--- config.mk ---
export PLATFORM = ihp-sg13g2
export DESIGN_NAME = bool_share_n8
export DESIGN_NICKNAME = d
export VERILOG_FILES = /design/src/rtl/bool_share_n8.sv
export SDC_FILE = /design/constraint.sdc
export NUM_CORES = 1
export LEC_CHECK = 0
export CELL_PAD_IN_SITES_DETAIL_PLACEMENT = 2
export CELL_PAD_IN_SITES_GLOBAL_PLACEMENT = 2
export CORE_AREA = 18 18 299 302
export CTS_BUF_LIST = sg13g2_buf_4 sg13g2_buf_8
export DETAILED_ROUTE_END_ITERATION = 8
export DIE_AREA = 0 0 317 320
export DONT_BUFFER_PORTS = 1
export HOLD_SLACK_MARGIN = 0.05
export PLACE_DENSITY = 0.91
export SKIP_CTS_REPAIR_TIMING = 1
export SYNTH_ARGS = -nofsm -noshare
export SYNTH_HDL_FRONTEND = slang
export SYNTH_SLANG_ARGS = --single-unit
--- constraint.sdc ---
create_clock -name clk -period 13.3 [get_ports clk]
set_input_delay 1.33 -clock clk [delete_from_list [all_inputs] [get_ports clk]]
set_output_delay 1.33 -clock clk [all_outputs]
set_load 0.05 [all_outputs]
--- src/rtl/bool_share_n8.sv ---
// Serial Boolean masking encoder: splits one cleartext word into N_SHARES
// Boolean shares whose XOR equals the input. One fresh random word is
// consumed per GEN cycle.
module bool_share_n8 #(
    parameter int unsigned K_WIDTH   = 32,
    parameter int unsigned N_SHARES  = 8,
    parameter int unsigned MASKWIDTH = K_WIDTH * N_SHARES
) (
    input  logic                 clk,
    input  logic                 rst,
    input  logic                 ena,
    input  logic                 dvld,
    input  logic [K_WIDTH-1:0]   i_x,
    output logic                 ready,
    input  logic [K_WIDTH-1:0]   rnd,
    output logic                 rnd_req,
    output logic [MASKWIDTH-1:0] o_z,
    output logic                 ovld
);

    localparam int unsigned CNT_W = $clog2(N_SHARES);
    localparam logic [CNT_W-1:0] CNT_LAST = CNT_W'(N_SHARES - 2);
    localparam logic [CNT_W-1:0] IDX_TOP  = CNT_W'(N_SHARES - 1);

    typedef enum logic [1:0] {
        IDLE = 2'd0,
        GEN  = 2'd1,
        DONE = 2'd2
    } state_t;

    state_t                                state, state_nxt;
    logic [CNT_W-1:0]                      cnt, cnt_nxt;
    logic [K_WIDTH-1:0]                    acc, acc_nxt;
    logic [N_SHARES-1:0][K_WIDTH-1:0]      sh, sh_nxt;
    logic [MASKWIDTH-1:0]                  oz_nxt;
    logic                                  ovld_nxt;

    // Handshake outputs decoded straight from the state
    assign ready   = (state == IDLE);
    assign rnd_req = (state == GEN) && ena;

    // State and datapath registers; async reset also discards any partial encoding
    always_ff @(posedge clk or posedge rst) begin
        if (rst) begin
            state <= IDLE;
            cnt   <= '0;
            acc   <= '0;
            sh    <= '0;
            o_z   <= '0;
            ovld  <= 1'b0;
        end else begin
            state <= state_nxt;
            cnt   <= cnt_nxt;
            acc   <= acc_nxt;
            sh    <= sh_nxt;
            o_z   <= oz_nxt;
            ovld  <= ovld_nxt;
        end
    end

    // Next-state and datapath; everything holds while ena is low
    always_comb begin
        state_nxt = state;
        cnt_nxt   = cnt;
        acc_nxt   = acc;
        sh_nxt    = sh;
        oz_nxt    = o_z;
        ovld_nxt  = ovld;
        if (ena) begin
            case (state)
                IDLE: begin
                    if (dvld) begin
                        acc_nxt   = i_x;
                        cnt_nxt   = '0;
                        state_nxt = GEN;
                    end
                end
                GEN: begin
                    sh_nxt[cnt] = rnd;
                    if (cnt == CNT_LAST) begin
                        // Last share closes the XOR; publish the whole bank at once
                        sh_nxt[IDX_TOP] = acc ^ rnd;
                        oz_nxt          = MASKWIDTH'(sh_nxt);
                        acc_nxt         = '0;
                        cnt_nxt         = '0;
                        ovld_nxt        = 1'b1;
                        state_nxt       = DONE;
                    end else begin
                        acc_nxt = acc ^ rnd;
                        cnt_nxt = cnt + CNT_W'(1);
                    end
                end
                DONE: begin
                    ovld_nxt  = 1'b0;
                    state_nxt = IDLE;
                end
                default: begin
                    state_nxt = IDLE;
                end
            endcase
        end
    end

endmodule

==> out/metrics.yaml, run 1 <==
nets: 1553
clk_latency_ps: 350
synth_area_um2: 35900
dieArea_um2: 101000
rsz0062_at_grt: "no"
grt_pass1_vias: 12400
ys_types: 25
final_cell_mix: "486 x dfrbpq_1, 417 x mux2_1, 176 x buf_1, 81 x buf_8, 65 x a21oi_1"
cp-end-kind: "flip-flop"
grt_pass1_wl_um: 112000
setup.worst_path.class: "in2reg"
chipHeight_um: 320
core_area_um2: 78400
worst-r2r-setup-slack_ps: 9660
crit_family: "buffers and inverters"
place_hpwl_um: 58100
worstPathArrival_ps: 4510
vias: 11200
crit_top_cell: "buf_1"
cts_tree: "done"
finalWirelength_um: 77400
hold_depth: 1
via_per_inst: 7.49
area_growth_pct: 5.05
fin_skew_ps: 17.5
slew-limit-headroom: 0.684
crit_start: "ena"
rr_startpoint: "state[0]"
critPathBufInv: 8
die_x_um: 317
drt_iter0_drc: 456
root_buffer: "buf_8"
synth_seq_cells: 486
synthesis.nets: 1411
io_pins: 327
numCtsBuffers: 79
max_freq_ghz: 0.233
critPathRequiredTime_ps: 13520
tightest_slew_ps: 793
clock_sinks: 486
synthCells: 1343
syn_area_per_cell_um2: 26.8
wire_per_inst_um: 52.0
hp-class: "reg2reg"
gp_congestion: 0.546
path_cells: "nand3b_1 -> nor3_1 -> buf_1 -> buf_1 -> buf_1 -> buf_1 -> buf_1 -> buf_1 -> buf_1 -> buf_1 -> mux2_1"
power_density_nw_per_um2: 132
outcome: "complete, but fails checks"
grtUsageTotal: 0.0985
grt-ovfl-total: 0
postRouteAntennaNets: 0
yosysWarnings: 1
drv_cap: 0
clk_pin_slew_ps: 30
failed_checks: "fanout limit"
hp-start: "sh[43]"
hold_viol: 0
placed_area_um2: 35800
drtPass1Iterations: 4
finalCriticalPeriod_ps: 4290
nFillCells: 4366
slowest_stage: "nor3_1"
cts_buffer_depth: 3
tns_ps: 0
setup_viol_count_final: 0
num_tap_cells: 0
fp-row-count: 74
antenna_found_initial: 0
start_kind: "primary input"
slowest_delay_ps: 670
htreeDepth: 4
leakage_nw: 2770
holdPathEnd: "o_z[43]"
portBuffers: 0
reg2reg_to: "o_z[16]"
vdd_ir_drop_max_mv: 1.65
drc_errors: 0
hold_ws_ps: 314
yosysSeqAreaShare: 0.662
num_antenna_cells: 0
drive_gt1_frac: 0.0584
grt_max_degree: 17
final_cell_area_um2: 37800
drv_fanout: 1
r2r_cells: 11
finalCritPeriodShare: 0.322
worst-path-max-fanout: 8
final_common_cell: "dfrbpq_1"
initial_utilization: 0.458
drv_slew: 0
## per-stage QoR
stage               setup WS, ps   util  total power, mW  cells
finish                      9010  0.481             4.98   1489
floorplan                   3600      -             3.99   1343
global route                8790  0.481             5.15   1489
CTS                         9090  0.481             5.00   1489
detailed placement          8680  0.457             4.18   1404
global placement            8910  0.457             4.11   1404
## flip-flops by register name, summed over array words and instances, names as in the netlist
register	count
ovld	1
state	2
o_z	256
cnt	3
acc	32
sh	192
## worst max path at each step
stage / end / slack (ps) / cells after the start
finish: o_z[16] / 9010 / 11
global route: o_z[175] / 8790 / 11
detailed placement: o_z[175] / 8680 / 11
floorplan: acc[0] / 3600 / 1
global placement: o_z[79] / 8910 / 11
CTS: o_z[207] / 9090 / 11
## kinds of logic (layout without fill, tap and decap cells)
group | count (synthesis) | after routing | share of synthesized area
compound gates | 133 | 133 | 0.0370
xor+xnor | 33 | 33 | 0.0133
buf+inv | 151 | 297 | 0.0447
flops | 486 | 486 | 0.662
mux | 417 | 417 | 0.211
simple gates | 123 | 123 | 0.0320
## area by class of cell
cell class | instances | area (um^2) | share of cell area
Sequential cell | 486 | 23800 | 0.631
Multi-Input combinational cell | 706 | 10500 | 0.279
Clock buffer | 81 | 1910 | 0.0506
Timing Repair Buffer | 176 | 1280 | 0.0338
Inverter | 36 | 196 | 0.00519
Clock inverter | 4 | 36.3 | 0.000961
## routing by layer
metal,track usage,wire (um),share of wire,vias to the layer above
Metal5,0,5,0.000065,-
Metal4,0.000970,1040,0.013,2
Metal3,0.157,34800,0.45,126
Metal2,0.246,41500,0.54,5679
Metal1,-,-,-,5345
## power by group
part | internal [mW] | total (mW) | switching [mW]
sequential | 2.79 | 3.51 | 0.716
clock | 0.451 | 0.823 | 0.370
combinational | 0.385 | 0.650 | 0.265
total | 3.63 | 4.98 | 1.35
## Yosys cell counts (all sizes together)
cell,number,share of area
nand4,33,0.010
dfrbpq,486,0.66
nand2,3,0.00061
nand3b,2,0.00071
and4,1,0.00040
nor2,36,0.0074
xor2,1,0.00040
a21o,34,0.012
nand2b,38,0.0096
inv,36,0.0055
buf,115,0.039
xnor2,32,0.013
a21oi,65,0.016
or2,1,0.00025
mux2,417,0.21
nor3,4,0.0014
o21ai,34,0.0086
nand3,1,0.00025
nor4,1,0.00061
nor2b,3,0.00076
Power figures use the tool's default switching activity.
==> run 2, diff against run 1 <==
==> constraint.sdc (replaced) <==
create_clock -name clk -period 4.3 [get_ports clk]
set_input_delay 0.43 -clock clk [delete_from_list [all_inputs] [get_ports clk]]
set_output_delay 0.43 -clock clk [all_outputs]
set_load 0.05 [all_outputs]
==> run 2 against run 1 <==
Net effect: the flow still finishes with violations (fanout limit); sequential share of layout area fell by 0.14 points; register-to-register slack got worse by 7800 ps; final cell count rose by 0.54%; design area rose by 0.23%; via count rose by 0.65%; critical path type is now reg2reg.
==> out/metrics.yaml, run 2 (synthesis gave the netlist of run 1 again) <==
cts_tree: "done"
cp-end-kind: "flip-flop"
tightest_slew_ps: 738
initial_utilization: 0.458
p_int_mw: 11.2
finalCritPeriodShare: 0.576
drtPass1Iterations: 4
power_mw: 15.4
fin_skew_ps: 15.2
hp-start: "rnd[5]"
drive_gt1_frac: 0.0615
grt_pass1_wl_um: 114000
fp-row-count: 74
hold_viol: 0
antenna_found_initial: 0
core_area_um2: 78400
vdd_ir_drop_max_mv: 5.90
root_buffer: "buf_8"
die_x_um: 317
rr_startpoint: "state[0]"
power.share.combinational: 0.132
chipHeight_um: 320
largest-register: "o_z"
io_pins: 327
clkPwrFrac: 0.163
hold_ws_ps: 208
tns_ps: 0
drc_errors: 0
critPathRequiredTime_ps: 4530
via_per_inst: 7.50
finalWirelength_um: 78800
outcome: "complete, but fails checks"
setup_viol_count_final: 0
finalCriticalPeriod_ps: 2480
grt-ovfl-total: 0
wl_metal2_um: 42900
clk_pin_slew_ps: 40
grt_max_degree: 17
max_freq_ghz: 0.404
vias: 11200
rsz0062_at_grt: "no"
place_hpwl_um: 57400
drt_iter0_drc: 670
worstPathArrival_ps: 2710
switching_share: 0.273
num_antenna_cells: 0
failed_checks: "fanout limit"
postRouteAntennaNets: 0
setup.worst_path.class: "reg2reg"
grtUsageTotal: 0.100
hold_depth: 1
nets: 1563
clk_latency_ps: 350
grt_pass1_vias: 12500
gp_congestion: 0.540
slew-limit-headroom: 0.706
final_cell_mix: "486 x dfrbpq_1, 417 x mux2_1, 182 x buf_1, 82 x buf_8, 65 x a21oi_1"
pwr-share-seq: 0.705
power_density_nw_per_um2: 408
final_common_cell: "dfrbpq_1"
hp-class: "in2reg"
area_growth_pct: 5.29
route.metal3.wl_um: 34500
reg2reg_to: "o_z[106]"
reg.largest.list: "o_z (256), sh (192), acc (32)"
worst-r2r-setup-slack_ps: 1820
r2r_cells: 7
drv_fanout: 1
wire_per_inst_um: 52.7
routed-wl-metal4_um: 1470
holdPathEnd: "sh[165]"
portBuffers: 0
numCtsBuffers: 78
cts_buffer_depth: 3
drv_cap: 0
top_layer: "Metal4"
drv_slew: 0
num_tap_cells: 0
p_switching_mw: 4.21
dieArea_um2: 101000
start_kind: "flip-flop"
leakage_nw: 2780
largest_reg_flops: 256
clock_sinks: 486
htreeDepth: 4
worst-path-max-fanout: 8
## run 2: cell type report
type | count | area, um^2
Fill cell | 4322 | 40600
Sequential cell | 486 | 23800
Multi-Input combinational cell | 706 | 10500
Clock buffer | 81 | 1910
Timing Repair Buffer | 187 | 1390
Inverter | 36 | 201
Clock inverter | 1 | 7.26
## run 2: critical path, stage by stage, from the launching register on
cell and delay (ps):
dfrbpq_1 260, nand3b_1 340, nor3_1 680, buf_8 250
buf_1 150, buf_1 230, buf_1 230, mux2_1 210
## run 2: through the flow
step	setup slack (ps)	cell area, um^2	std cells	util
after CTS	1770	37800	1497	0.483
after global placement	1780	35900	1415	0.458
after floorplan	1570	35900	1343	-
after detailed placement	1650	35900	1415	0.458
after global routing	1640	37800	1497	0.483
final	1820	37800	1497	0.483
## run 2: per-layer routing
metal   track usage  up-vias
Metal1            -     5391
Metal2        0.255     5703
Metal3        0.157      131
Metal4     0.000675        0
Metal5            0        -
## run 2: power groups by stage
stage | Sequential [mW] | Combinational, mW | Clock (mW)
floorplan | 10.5 | 1.68 | 0
global placement | 10.9 | 1.87 | 0
detailed placement | 10.9 | 2.00 | 0
CTS | 10.9 | 2.05 | 2.54
global route | 11.0 | 2.23 | 2.70
finish | 10.9 | 2.03 | 2.52
## run 2: worst max-delay path by stage
stage	from	slack (ps)	end	cells after the start
floorplan	rst	1570	acc[0]	1
global placement	ena	1780	o_z[106]	7
detailed placement	ena	1650	o_z[16]	6
CTS	state[0]	1770	o_z[106]	7
global route	state[0]	1640	o_z[239]	8
finish	state[0]	1820	o_z[106]	7
